`config.mk`:
```
export PLATFORM = asap7
export DESIGN_NAME = pipeexe_md_flat
export DESIGN_NICKNAME = d
export VERILOG_FILES = /design/src/rtl/pipeexe_md_if.sv /design/src/rtl/pipeexe_md.sv /design/src/flat_wrapper.sv
export SDC_FILE = /design/constraint.sdc
export NUM_CORES = 1
export LEC_CHECK = 0
export BUFFER_PORTS_ARGS = -buffer_cell BUFx2_ASAP7_75t_R
export CAP_MARGIN = 20
export CORE_ASPECT_RATIO = 1.4
export CORE_MARGIN = 1
export CORE_UTILIZATION = 40
export CORNER = BC
export CTS_BUF_LIST = BUFx8_ASAP7_75t_R
export CTS_CLUSTER_SIZE = 28
export DETAILED_ROUTE_END_ITERATION = 8
export PLACE_DENSITY_LB_ADDON = 0.1
export SYNTH_ARGS = -nofsm -noshare
export SYNTH_HDL_FRONTEND = slang
export SYNTH_SLANG_ARGS = --single-unit
```
`constraint.sdc`:
```
# times in ps, capacitances in fF
create_clock -name clock -period 935 [get_ports clock]
set_input_delay 187 -clock clock [delete_from_list [all_inputs] [get_ports clock]]
set_output_delay 187 -clock clock [all_outputs]
set_load 10 [all_outputs]
```
`src/rtl/pipeexe_md_if.sv`:
```
// EX-stage bundle: ALU/mul-div controls and operands in, EX result and stall out.
// Latency: not applicable (wires only). Backpressure: md_stall is the only hold-off signal.
// Ports: master = pipeline/ID side driving EX inputs; slave = pipeexe_md.
interface pipeexe_md_if;
  logic [3:0]  ealuc;
  logic [31:0] ea;
  logic [31:0] eb;
  logic [31:0] eimm;
  logic        ealuimm;
  logic        eshift;
  logic        ejal;
  logic [31:0] epc4;
  logic        emd_start;
  logic        emd_op;
  logic        emfhi;
  logic        emflo;
  logic [31:0] ealu;
  logic        ezero;
  logic        eoverflow;
  logic        md_stall;

  modport master (
    output ealuc, ea, eb, eimm, ealuimm, eshift, ejal, epc4,
    output emd_start, emd_op, emfhi, emflo,
    input  ealu, ezero, eoverflow, md_stall
  );

  modport slave (
    input  ealuc, ea, eb, eimm, ealuimm, eshift, ejal, epc4,
    input  emd_start, emd_op, emfhi, emflo,
    output ealu, ezero, eoverflow, md_stall
  );
endinterface

```
`src/rtl/pipeexe_md.sv`:
```
// EX stage: combinational ALU plus iterative multu/divu unit with HI/LO registers.
// Latency: ALU/ealu 0 cycles; multu/divu stall 33 cycles, HI/LO valid in the following DONE cycle.
// Backpressure: md_stall freezes PC, IF/ID, ID/EX while a mul/div is started or in flight.
// Ports: clock, reset (sync, active-high); md = slave side of pipeexe_md_if
//   (ealuc/ea/eb/eimm/ealuimm/eshift/ejal/epc4/emd_* /emfhi/emflo in; ealu/ezero/eoverflow/md_stall out).
module pipeexe_md (
  input  logic        clock,
  input  logic        reset,
  pipeexe_md_if.slave md
);

  localparam logic [1:0] ST_IDLE = 2'd0;
  localparam logic [1:0] ST_BUSY = 2'd1;
  localparam logic [1:0] ST_DONE = 2'd2;

  logic [1:0]  state;
  logic [4:0]  cnt;
  logic [31:0] hi, lo;
  logic [31:0] md_d;      // multiplicand (multu) or divisor (divu)
  logic [31:0] acc_hi;    // partial product upper half / partial remainder
  logic [31:0] acc_lo;    // multiplier bits / dividend-then-quotient bits
  logic        md_div;

  // ---------------- ALU ----------------
  logic [31:0] a_in, b_in, sum, diff, alu_res, res;
  logic        alu_ovf;

  assign a_in = md.eshift  ? {27'b0, md.eimm[10:6]} : md.ea;
  assign b_in = md.ealuimm ? md.eimm : md.eb;
  assign sum  = a_in + b_in;
  assign diff = a_in - b_in;

  always_comb begin
    alu_res = 32'd0;
    alu_ovf = 1'b0;
    case (md.ealuc)
      4'b0000: begin
        alu_res = sum;
        alu_ovf = (a_in[31] == b_in[31]) && (sum[31] != a_in[31]);
      end
      4'b0001: begin
        alu_res = diff;
        alu_ovf = (a_in[31] != b_in[31]) && (diff[31] != a_in[31]);
      end
      4'b0010: alu_res = a_in & b_in;
      4'b0011: alu_res = a_in | b_in;
      4'b0100: alu_res = a_in ^ b_in;
      4'b0101: alu_res = {b_in[15:0], 16'h0000};
      4'b0110: alu_res = b_in << a_in[4:0];
      4'b0111: alu_res = b_in >> a_in[4:0];
      4'b1000: alu_res = $unsigned($signed(b_in) >>> a_in[4:0]);
      4'b1001: alu_res = {31'd0, $signed(a_in) < $signed(b_in)};
      4'b1010: alu_res = {31'd0, a_in < b_in};
      default: alu_res = 32'd0;
    endcase
  end

  always_comb begin
    if (md.ejal)       res = md.epc4 + 32'd4;
    else if (md.emfhi) res = hi;
    else if (md.emflo) res = lo;
    else               res = alu_res;
  end

  assign md.ealu      = res;
  assign md.ezero     = (res == 32'd0);
  assign md.eoverflow = alu_ovf;

  // An mfhi/mflo behind a pending start or in BUSY is already covered: both
  // cases stall regardless, and HI/LO are written on entry to DONE.
  assign md.md_stall = (state == ST_BUSY) || ((state == ST_IDLE) && md.emd_start);

  // ---------------- one mul/div iteration ----------------
  logic [32:0] mul_sum, r_sh, dsub;
  logic [31:0] nxt_hi, nxt_lo;

  assign mul_sum = {1'b0, acc_hi} + (acc_lo[0] ? {1'b0, md_d} : 33'd0);
  assign r_sh    = {acc_hi, acc_lo[31]};
  assign dsub    = r_sh - {1'b0, md_d};

  always_comb begin
    if (!md_div) begin
      // shift-add: carry drops into HI's MSB, product LSB shifts into LO
      nxt_hi = mul_sum[32:1];
      nxt_lo = {mul_sum[0], acc_lo[31:1]};
    end else if (!dsub[32]) begin
      // restoring: no borrow means the divisor fits, quotient bit 1
      nxt_hi = dsub[31:0];
      nxt_lo = {acc_lo[30:0], 1'b1};
    end else begin
      nxt_hi = r_sh[31:0];
      nxt_lo = {acc_lo[30:0], 1'b0};
    end
  end

  always_ff @(posedge clock) begin
    if (reset) begin
      state  <= ST_IDLE;
      cnt    <= 5'd0;
      hi     <= 32'd0;
      lo     <= 32'd0;
      md_d   <= 32'd0;
      acc_hi <= 32'd0;
      acc_lo <= 32'd0;
      md_div <= 1'b0;
    end else begin
      case (state)
        ST_IDLE: begin
          if (md.emd_start) begin
            md_div <= md.emd_op;
            md_d   <= md.emd_op ? md.eb : md.ea;
            acc_lo <= md.emd_op ? md.ea : md.eb;
            acc_hi <= 32'd0;
            cnt    <= 5'd0;
            state  <= ST_BUSY;
          end
        end
        ST_BUSY: begin
          acc_hi <= nxt_hi;
          acc_lo <= nxt_lo;
          cnt    <= cnt + 5'd1;
          if (cnt == 5'd31) begin
            hi    <= nxt_hi;
            lo    <= nxt_lo;
            state <= ST_DONE;
          end
        end
        ST_DONE: state <= ST_IDLE;  // emd_start here is the finishing instruction
        default: state <= ST_IDLE;
      endcase
    end
  end

endmodule

```
`src/flat_wrapper.sv`:
```
// flat-port wrapper written by rule: the top's interface ports become plain ports
module pipeexe_md_flat 
  (clock, reset, md_ealuc, md_ea, md_eb, md_eimm, md_ealuimm, md_eshift, md_ejal, md_epc4, md_emd_start, md_emd_op, md_emfhi, md_emflo, md_ealu, md_ezero, md_eoverflow, md_md_stall);
  pipeexe_md_if md_i ();
  input  logic clock;
  input  logic reset;
  input wire logic [$bits(md_i.ealuc)-1:0] md_ealuc;
  input wire logic [$bits(md_i.ea)-1:0] md_ea;
  input wire logic [$bits(md_i.eb)-1:0] md_eb;
  input wire logic [$bits(md_i.eimm)-1:0] md_eimm;
  input wire logic [$bits(md_i.ealuimm)-1:0] md_ealuimm;
  input wire logic [$bits(md_i.eshift)-1:0] md_eshift;
  input wire logic [$bits(md_i.ejal)-1:0] md_ejal;
  input wire logic [$bits(md_i.epc4)-1:0] md_epc4;
  input wire logic [$bits(md_i.emd_start)-1:0] md_emd_start;
  input wire logic [$bits(md_i.emd_op)-1:0] md_emd_op;
  input wire logic [$bits(md_i.emfhi)-1:0] md_emfhi;
  input wire logic [$bits(md_i.emflo)-1:0] md_emflo;
  output wire logic [$bits(md_i.ealu)-1:0] md_ealu;
  output wire logic [$bits(md_i.ezero)-1:0] md_ezero;
  output wire logic [$bits(md_i.eoverflow)-1:0] md_eoverflow;
  output wire logic [$bits(md_i.md_stall)-1:0] md_md_stall;
  assign md_i.ealuc = md_ealuc;
  assign md_i.ea = md_ea;
  assign md_i.eb = md_eb;
  assign md_i.eimm = md_eimm;
  assign md_i.ealuimm = md_ealuimm;
  assign md_i.eshift = md_eshift;
  assign md_i.ejal = md_ejal;
  assign md_i.epc4 = md_epc4;
  assign md_i.emd_start = md_emd_start;
  assign md_i.emd_op = md_emd_op;
  assign md_i.emfhi = md_emfhi;
  assign md_i.emflo = md_emflo;
  assign md_ealu = md_i.ealu;
  assign md_ezero = md_i.ezero;
  assign md_eoverflow = md_i.eoverflow;
  assign md_md_stall = md_i.md_stall;
  pipeexe_md u_core (.clock(clock), .reset(reset), .md(md_i));
endmodule
```
==> impl_metrics.csv, run 1 <==
group,metric,value,unit
detailed_routing,postRouteAntennaNets,0,
clock_network,ctsHoldBuffers,0,
logic_synthesis,synth.ff_latch_count,168,
finish,final_util,41.9,%
finish,multi_input_area,300,um^2
power_and_ir_drop,p_seq_share,25.5,%
worst_setup_path,timing.rr.start,"u_core.md_d[0]",
floorplan,die_h,38.5,um
flow_run,maxCapViolCount,0,
sta,clock_skew,5.21,ps
detailed_routing,routed_wl,14.0,mm
place,routabilityCongestion,0.748,
grt,first_global_vias,30179,
worst_setup_path,cp-end-kind,"output port",
detailed_routing,drtIter0Drc,946,
sta,rsz0062_at_grt,"no",
power_and_ir_drop,cellPowerDensity,3060,nW/um^2
floorplan,die_width,28.0,um
logic_synthesis,synth_cell_type_count,50,
sta,finalCritPeriodShare,99.5,%
logic_synthesis,syn-instance-count,3398,
worst_setup_path,crit_type,"input port to output port",
finish,layout-drive-gt1-share,45.4,%
worst_setup_path,crit_path_start_kind,"input port",
worst_setup_path,required,748,ps
floorplan,fp.coreArea,940,um^2
grt,grt_use_total,14.9,%
logic_synthesis,synth_ff_type,"DFFHQNx1",
clock_network,cts_buffers,25,
worst_setup_path,crit_fanout,21,
finish,fillers,5088,
finish,nNetsFinal,3538,
sta,drv_slew,0,
floorplan,start_util,40.4,%
detailed_routing,m2_length,4.46,mm
logic_synthesis,netlist_top_cells_area,"DFFHQNx1 (13%), AND2x2 (9.5%), AO21x1 (7.9%)",
logic_synthesis,seq_area_frac_synth,12.9,%
clock_network,cts_tree,"done",
sta,setup_violations,0,
power_and_ir_drop,power.share.combinational,55.5,%
place,dpl-instance-area,388,um^2
sta,slew_headroom,27.5,%
grt,grt_max_degree,73,
power_and_ir_drop,clkPwrFrac,19.1,%
sta,tightest_slew,232,ps
worst_hold_path,min_from,"u_core.hi[30]",
place,place_ws,12.6,ps
finish,syn_to_final_growth,3.58,%
clock_network,insertion_delay,63,ps
clock_network,root_buffer,"BUFx8",
sta,finalHoldViolCount,0,
floorplan,io_pins,176,
finish,final-seq-area,49.0,um^2
detailed_routing,num_vias,34726,
finish,antennaDiodeCount,0,
power_and_ir_drop,leakagePower,274,nW
logic_synthesis,syn_nets,3545,
place,hpwl,11.4,mm
clock_network,cts_buffer_depth,3,
detailed_routing,firstDrtPassIters,5,
detailed_routing,dr_wl_m4,1.18,mm
detailed_routing,avgRoutedWirePerCell,3.76,um
clock_network,htree_levels,4,
grt,grt_pass1_wl,19.5,mm
detailed_routing,wl_m3,7.27,mm
worst_setup_path,cp_common_cell,"AND2x2",
worst_setup_path,worstPathCellList,"BUFx2 > INVx3 > BUFx6f > AND2x2 > XNOR2x2 > AND2x2 > AND2x2 > AND2x2 > AOI221x1 > OA21x2 > OAI21x1 > AOI21x1 > OA21x2 > FAx1 > OR5x1 > OA211x2 > AND5x1 > OA21x2 > OA211x2 > AND5x1 > AND5x1 > AND2x4 > BUFx2",
power_and_ir_drop,ir_worst_vdd,1260,uV
worst_hold_path,hold_class,"flip-flop to flip-flop",
logic_synthesis,yosysTopAreaCell,"DFFHQNx1",
clock_network,clkTransAtPathRegs,15,ps
clock_network,cts_resized,0,
floorplan,row_count,134,
floorplan,design.die.area,1080,um^2
worst_setup_path,crit_path_start,"md_eshift",
power_and_ir_drop,intPower,0.000715,W
worst_setup_path,cpPeakStageDelay,36,ps
logic_synthesis,avgSynthCellArea,0.112,um^2
power_and_ir_drop,power.share.switching,40.7,%
logic_synthesis,netlist_area,380,um^2
sta,tns,0,ps
sta,setup_ws,4.54,ps
detailed_routing,vias_per_cell,9.30,
clock_network,cts_num_sinks,168,
worst_setup_path,crit_buf_inv,4,
detailed_routing,route.detailed.drc,0,
worst_setup_path,crit_path_top_delay_cell,"XNOR2x2",
logic_synthesis,synth_top_cell_area_share,12.9,%
worst_setup_path,cp_top_family,"simple AND/OR/NAND/NOR gates",
sta,clock.fmax,1070,MHz
logic_synthesis,ys_warn_count,1,
status,status,"finished, final reports clean",
grt,grt_overflow,0,
power_and_ir_drop,switchingPower,0.000490,W
clock_network,cts_setup_buffers,0,
place,io_buffers,175,
logic_synthesis,async_reset_ff_share,0,%
sta,min_period,930,ps
finish,fin_area,393,um^2
worst_setup_path,cp.arrival,743,ps
worst reg2reg max path, delay by kind of cell (launching register included):
kind            cells  stage delay, ps
compound gates      7             238
fa+ha+maj           3              69
buf+inv             2              97
flops               1              48
simple gates        4             100
area by class of cell:
class | count | area share, %
clock buffer | 25 | 1.11
clock inverter | 8 | 0.137
inverter | 205 | 2.31
multi-input combinational | 2736 | 76.3
sequential | 168 | 12.5
tap | 336 | 2.49
timing repair buffer | 255 | 5.20
Yosys cell counts (17+ instances only):
cell type	n
OR4x1	33
AND2x2	411
AOI21x1	80
BUFx2	263
AND4x1	38
BUFx3	19
OA31x2	17
AO221x1	79
OR2x2	70
AOI211x1	48
NOR2x1	131
OR3x1	89
MAJx2	85
AO21x1	342
AND3x1	165
XOR2x2	52
INVx1	202
AOI221x1	25
OA21x2	161
AO22x1	18
OA211x2	191
NAND2x1	269
AO222x2	26
OAI21x1	49
AO32x1	62
DFFHQNx1	168
XNOR2x2	171
worst paths after layout:
path,end,cells past startpoint,slack [ps]
worst max-delay path,md_ezero,23,5
worst max register to register,u_core.acc_hi[5],16,381
worst min-delay path,u_core.hi[30],1,41
worst min register to register,u_core.hi[30],1,41
routing by layer:
metal	up-vias	GRT usage [%]	part of all wire, %
M7	-	0.431	0.33
M6	6	0.00571	0
M2	19251	29.3	32
M1	12239	-	-
M5	6	7.08	7.7
M3	2663	33.3	52
M4	561	2.09	8.4
power groups by stage:
stage	sequential [W]	combinational, W	clock (W)
after floorplan	0.000300	0.000559	0
after global placement	0.000315	0.000655	0
after detailed placement	0.000315	0.000657	0
after CTS	0.000307	0.000659	0.000232
after global routing	0.000308	0.000684	0.000240
final	0.000307	0.000668	0.000230
flip-flops by register name (all words and copies together) (netlist names):
signal         flops
u_core.cnt         5
u_core.md_d       32
u_core.state       2
u_core.lo         32
u_core.acc_hi     32
u_core.md_div      1
u_core.hi         32
u_core.acc_lo     32
through the flow:
stage,power (W),hold WS [ps],std cells
3_5_place_dp,0.000973,40.7,3700
4_1_cts,0.00120,41.3,3733
6_report,0.00120,40.7,3733
3_3_place_gp,0.000970,40.3,3698
5_1_grt,0.00123,43.3,3733
2_1_floorplan,0.000860,38.3,3398
placed cells by master, fill, tap and decap left out, drive strengths merged, types with 53 or more instances in the layout:
cell,count
AND2,412
AO21,343
BUF,280
NAND2,269
INV,213
OA211,191
XNOR2,171
DFFHQN,168
AND3,165
OA21,161
NOR2,131
OR3,89
MAJ,85
AOI21,80
AO221,79
OR2,71
AO32,62
XOR2,53
cells by family (layout without fill, tap and decap cells):
| kind of cell | count (synthesis) | in the layout | synth area share [%] |
|---|---|---|---|
| AND/OR/NAND/NOR | 1246 | 1246 | 29.5 |
| AO/OA/AOI/OAI | 1175 | 1175 | 36.7 |
| buffers and inverters | 494 | 493 | 8.11 |
| XOR/XNOR | 224 | 224 | 9.46 |
| flip-flops | 168 | 168 | 12.9 |
| adder cells (fa/ha/maj) | 91 | 91 | 3.26 |
Note: power is estimated with default switching activity, not from simulation.
==> inputs of run 2 (changes only) <==
--- a/config.mk
+++ b/config.mk
@@ -7,14 +7,13 @@
 export LEC_CHECK = 0
 export BUFFER_PORTS_ARGS = -buffer_cell BUFx2_ASAP7_75t_R
 export CAP_MARGIN = 20
-export CORE_ASPECT_RATIO = 1.4
 export CORE_MARGIN = 1
-export CORE_UTILIZATION = 40
+export CORE_UTILIZATION = 55
 export CORNER = BC
 export CTS_BUF_LIST = BUFx8_ASAP7_75t_R
 export CTS_CLUSTER_SIZE = 28
 export DETAILED_ROUTE_END_ITERATION = 8
-export PLACE_DENSITY_LB_ADDON = 0.1
+export PLACE_DENSITY = 0.75
 export SYNTH_ARGS = -nofsm -noshare
 export SYNTH_HDL_FRONTEND = slang
 export SYNTH_SLANG_ARGS = --single-unit
==> run 2 against run 1 <==
  * First-iteration DRC count grew 21%
  * Flip-flop and latch count is the same
  * Total power down 2.4%
==> impl_metrics.csv, run 2 (same netlist as run 1, synthesis figures left out) <==
group,metric,value,unit
finish,multi_input_area,300,um^2
grt,grt_max_degree,97,
detailed_routing,postRouteAntennaNets,0,
sta,setup_violations,0,
finish,final-seq-area,49.0,um^2
power_and_ir_drop,leakagePower,271,nW
sta,finalHoldViolCount,0,
floorplan,start_util,55.3,%
finish,antennaDiodeCount,0,
floorplan,die_h,28.3,um
detailed_routing,drtIter0Drc,1144,
grt,grt_overflow,0,
floorplan,fp.coreArea,687,um^2
sta,tns,0,ps
worst_setup_path,crit_fanout,17,
worst_setup_path,cp-end-kind,"output port",
sta,clock_skew,7.00,ps
sta,finalCritPeriodShare,99.2,%
grt,grt_pass1_wl,17.3,mm
floorplan,die_width,28.3,um
worst_hold_path,hold_class,"flip-flop to flip-flop",
worst_setup_path,crit_buf_inv,3,
clock_network,cts_buffers,17,
grt,first_global_vias,28758,
clock_network,cts_num_sinks,168,
status,status,"finished, final reports clean",
clock_network,root_buffer,"BUFx8",
worst_setup_path,cpPeakStageDelay,33,ps
finish,layout-drive-gt1-share,44.9,%
detailed_routing,vias_per_cell,9.64,
power_and_ir_drop,cellPowerDensity,3030,nW/um^2
clock_network,clkTransAtPathRegs,14,ps
worst_setup_path,worstPathCellList,"BUFx2 > BUFx3 > AND2x2 > AOI21x1 > AND2x2 > OA31x2 > AO211x2 > AND2x2 > AOI221x1 > OA21x2 > OAI21x1 > AOI21x1 > OA21x2 > FAx1 > OR5x1 > OA211x2 > AND5x1 > OA21x2 > OA211x2 > AND5x1 > AND5x1 > AND2x4 > BUFx2",
detailed_routing,num_vias,34819,
floorplan,row_count,97,
sta,min_period,927,ps
place,io_buffers,175,
clock_network,cts_tree,"done",
finish,fillers,3872,
finish,nNetsFinal,3502,
place,hpwl,9.53,mm
sta,slew_headroom,20.2,%
place,routabilityCongestion,0.720,
finish,syn_to_final_growth,2.16,%
clock_network,htree_levels,4,
detailed_routing,firstDrtPassIters,6,
worst_setup_path,cp.arrival,740,ps
flow_run,maxCapViolCount,0,
worst_setup_path,crit_path_top_delay_cell,"OA21x2",
finish,final_cell_mix,"AND2x2 (411), AO21x1 (341), NAND2x1 (269)",
clock_network,insertion_delay,55,ps
grt,grt_use_total,17.5,%
worst_setup_path,required,748,ps
finish,final_util,56.5,%
worst_setup_path,cp_top_family,"compound AO/OA/AOI/OAI gates",
sta,clock.fmax,1080,MHz
sta,drv_slew,0,
sta,hold_ws,40.8,ps
worst_setup_path,crit_type,"input port to output port",
floorplan,io_pins,176,
clock_network,cts_buffer_depth,2,
floorplan,design.die.area,800,um^2
detailed_routing,route.detailed.drc,0,
finish,final_common_cell,"AND2x2",
sta,tightest_slew,255,ps
detailed_routing,routed_wl,12.1,mm
worst_setup_path,crit_path_start_kind,"input port",
detailed_routing,avgRoutedWirePerCell,3.36,um
power_and_ir_drop,ir_worst_vdd,1700,uV
sta,rsz0062_at_grt,"no",
[run 2: final cells by class]
cell class,instances,share of cell area [%]
Clock inverter,13,0.417
Multi-Input combinational cell,2736,77.4
Sequential cell,168,12.6
Clock buffer,19,0.857
Timing Repair Buffer,227,4.57
Inverter,205,2.34
Tap cell,243,1.83
[run 2: path summary, 6_finish.rpt]
path | start | to | slack (ps) | cells after the start
setup reg to reg | u_core.acc_lo[0] | u_core.acc_hi[29] | 390 | 15
hold reg to reg | u_core.hi[30] | u_core.hi[30] | 41 | 1
hold / removal | u_core.hi[30] | u_core.hi[30] | 41 | 1
setup / recovery | md_ealuimm | md_ezero | 8 | 23
[run 2: what timing repair did]
item / CTS / global route
resized for setup: 0 / 2
endpoints found under the hold margin: 0 / 0
hold buffers: 0 / 0
endpoints found under the setup margin: 0 / 1
setup buffers: 0 / 0
[run 2: per-layer routing]
layer  part of all wire (%)  routed length, um  GRT usage, %  vias to the layer above
M1                        -                  -             -                    12174
M2                       32               3880          40.6                    18477
M3                       46               5620          33.9                     3731
M4                       18               2180          6.94                      406
M5                      3.6                442          4.08                       31
M6                     0.16                 19             0                        0
M7                        0                  0             0                        -
[run 2: power breakdown]
part           internal, W  switching (W)  total [W]  leakage (nW)
logic             0.000301       0.000352   0.000653           240
registers         0.000285      0.0000204   0.000305          27.5
clock network     0.000101       0.000116   0.000218          3.79
[run 2: stage by stage]
step | power [W] | setup WS [ps] | instance area [um^2] | cells
detailed placement | 0.000952 | 12.2 | 383 | 3579
floorplan | 0.000860 | 87.1 | 380 | 3398
global route | 0.00120 | 0.0856 | 388 | 3611
CTS | 0.00116 | 11.5 | 388 | 3611
global placement | 0.000950 | 19.2 | 383 | 3578
finish | 0.00118 | 7.56 | 388 | 3611
==> inputs of run 3 (changes only) <==
==> constraint.sdc (replaced) <==
# times in ps, capacitances in fF
create_clock -name clock -period 920 [get_ports clock]
set_input_delay 184 -clock clock [delete_from_list [all_inputs] [get_ports clock]]
set_output_delay 184 -clock clock [all_outputs]
set_load 10 [all_outputs]
==> run 3 against run 2 <==
  * Clock skew rose by 3.6 ps
  * Sequential power rose by 2%
  * Combinational power rose by 2%
  * Worst hold slack improved by 0.37 ps
  * Register-to-register slack got worse by 80 ps
  * Critical path depth did not move
  * Cell area barely moved
  * Highest routed layer is now M7
==> impl_metrics.csv, run 3 (same netlist as run 1, synthesis figures left out) <==
group,metric,value,unit
grt,grt_max_degree,77,
power_and_ir_drop,p_seq_share,25.9,%
place,placed_cells,3580,
place,io_buffers,175,
clock_network,cts_buffer_depth,2,
sta,setup_violations,0,
grt,first_global_vias,28756,
sta,hold_ws,41.2,ps
status,status,"finished, final reports clean",
power_and_ir_drop,intPower,0.000694,W
floorplan,fp.coreArea,687,um^2
detailed_routing,num_vias,34851,
detailed_routing,routed_wl,12.2,mm
place,dpl-instance-area,383,um^2
sta,drv_slew,0,
sta,min_period,908,ps
clock_network,htree_levels,4,
finish,fin_area,388,um^2
detailed_routing,vias_per_cell,9.65,
detailed_routing,drtIter0Drc,1210,
clock_network,cts_num_sinks,168,
grt,grt_pass1_wl,17.4,mm
clock_network,insertion_delay,58,ps
power_and_ir_drop,ir_worst_vdd,1630,uV
sta,tns,0,ps
floorplan,design.die.area,800,um^2
worst_setup_path,crit_path_start_kind,"input port",
detailed_routing,route.detailed.drc,0,
clock_network,ctsHoldBuffers,0,
worst_hold_path,whs_endpoint,"u_core.hi[30]",
sta,clock_skew,10.6,ps
sta,clock.fmax,1100,MHz
power_and_ir_drop,power.share.combinational,55.4,%
power_and_ir_drop,clkPwrFrac,18.7,%
clock_network,cts_setup_buffers,0,
sta,finalCritPeriodShare,98.7,%
grt,grt_overflow,0,
sta,slew_headroom,23.2,%
worst_setup_path,crit_type,"input port to output port",
floorplan,io_pins,176,
floorplan,row_count,97,
clock_network,cts_buffers,17,
sta,rsz0062_at_grt,"no",
finish,final_cell_mix,"AND2x2 (411), AO21x1 (342), NAND2x1 (269)",
worst_setup_path,r2r-end,"u_core.acc_hi[29]",
worst_setup_path,r2r_slack,310,ps
worst_hold_path,hold_class,"flip-flop to flip-flop",
floorplan,die_h,28.3,um
finish,nNetsFinal,3503,
finish,antennaDiodeCount,0,
worst_setup_path,timing.rr.start,"u_core.acc_lo[0]",
worst_setup_path,cp.arrival,724,ps
sta,finalHoldViolCount,0,
place,hpwl,9.53,mm
clock_network,cts_resized,0,
clock_network,root_buffer,"BUFx8",
clock_network,clkTransAtPathRegs,15,ps
floorplan,die_width,28.3,um
finish,syn_to_final_growth,2.17,%
detailed_routing,avgRoutedWirePerCell,3.38,um
power_and_ir_drop,cellPowerDensity,3090,nW/um^2
worst_setup_path,cp-end-kind,"output port",
sta,tightest_slew,246,ps
worst_hold_path,min_from,"u_core.hi[30]",
worst_hold_path,whs_path_depth,1,
finish,final_cells,3612,
place,routabilityCongestion,0.737,
detailed_routing,postRouteAntennaNets,0,
finish,final_common_cell,"AND2x2",
power_and_ir_drop,switchingPower,0.000504,W
clock_network,cts_tree,"done",
floorplan,start_util,55.3,%
worst_setup_path,reg2reg_depth,15,
worst_setup_path,crit_fanout,12,
detailed_routing,firstDrtPassIters,5,
grt,grt_use_total,17.6,%
power_and_ir_drop,power.share.switching,42.0,%
flow_run,maxCapViolCount,0,
power_and_ir_drop,leakagePower,271,nW
finish,layout-drive-gt1-share,44.9,%
worst_setup_path,required,736,ps
-- run 3: layout make-up --
cell class / instances / area [um^2]
repair buffers: 228 / 17.6
multi-input cells: 2736 / 300
clock inverters: 14 / 2.06
fillers: 3878 / 299
clock buffers: 18 / 3.15
inverters: 205 / 9.05
flip-flops and latches: 168 / 49.0
well taps: 243 / 7.09
-- run 3: through the flow --
step | utilization (%) | setup WS [ps] | power [W]
6_report | 56.5 | 11.7 | 0.00120
5_1_grt | 56.5 | 4.49 | 0.00122
4_1_cts | 56.5 | 21.8 | 0.00118
3_5_place_dp | 55.7 | 22.3 | 0.000968
3_3_place_gp | 55.7 | 27.8 | 0.000966
2_1_floorplan | - | 78.1 | 0.000874
-- run 3: worst max path at each step --
stage	startpoint	endpoint	slack, ps	depth (start not counted)
3_3_place_gp	md_ealuimm	md_ezero	28	23
4_1_cts	md_ealuimm	md_ezero	22	23
3_5_place_dp	md_ealuimm	md_ezero	22	23
2_1_floorplan	md_eshift	md_ezero	78	22
6_report	md_ealuimm	md_ezero	12	23
5_1_grt	md_ealuimm	md_ezero	4	23
-- run 3: per-layer routing --
layer  global-route usage [%]  wire length, um  vias up
M6                     0.0929               27        6
M3                       34.1             5660     3736
M2                       40.9             3830    18483
M1                          -                -    12175
M4                       7.12             2270      423
M7                      0.161               13        -
M5                       3.72              428       28
-- run 3: critical path, cell delays in order --
cell	delay [ps]
BUFx2	18
INVx2	22
AO21x1	29
INVx3	16
OA31x2	25
OA31x2	29
AO211x2	29
AND2x2	22
AOI221x1	28
OA21x2	33
OAI21x1	17
AOI21x1	9
OA21x2	22
FAx1	18
OR5x1	18
OA211x2	19
AND5x1	31
OA21x2	16
OA211x2	22
AND5x1	32
AND5x1	33
AND2x4	14
BUFx2	25
-- run 3: power groups by stage --
stage / combinational [W] / sequential, W / clock, W
after global placement: 0.000647 / 0.000320 / 0
after detailed placement: 0.000648 / 0.000320 / 0
after global routing: 0.000676 / 0.000311 / 0.000232
final: 0.000664 / 0.000310 / 0.000225
after CTS: 0.000650 / 0.000310 / 0.000223
after floorplan: 0.000569 / 0.000305 / 0
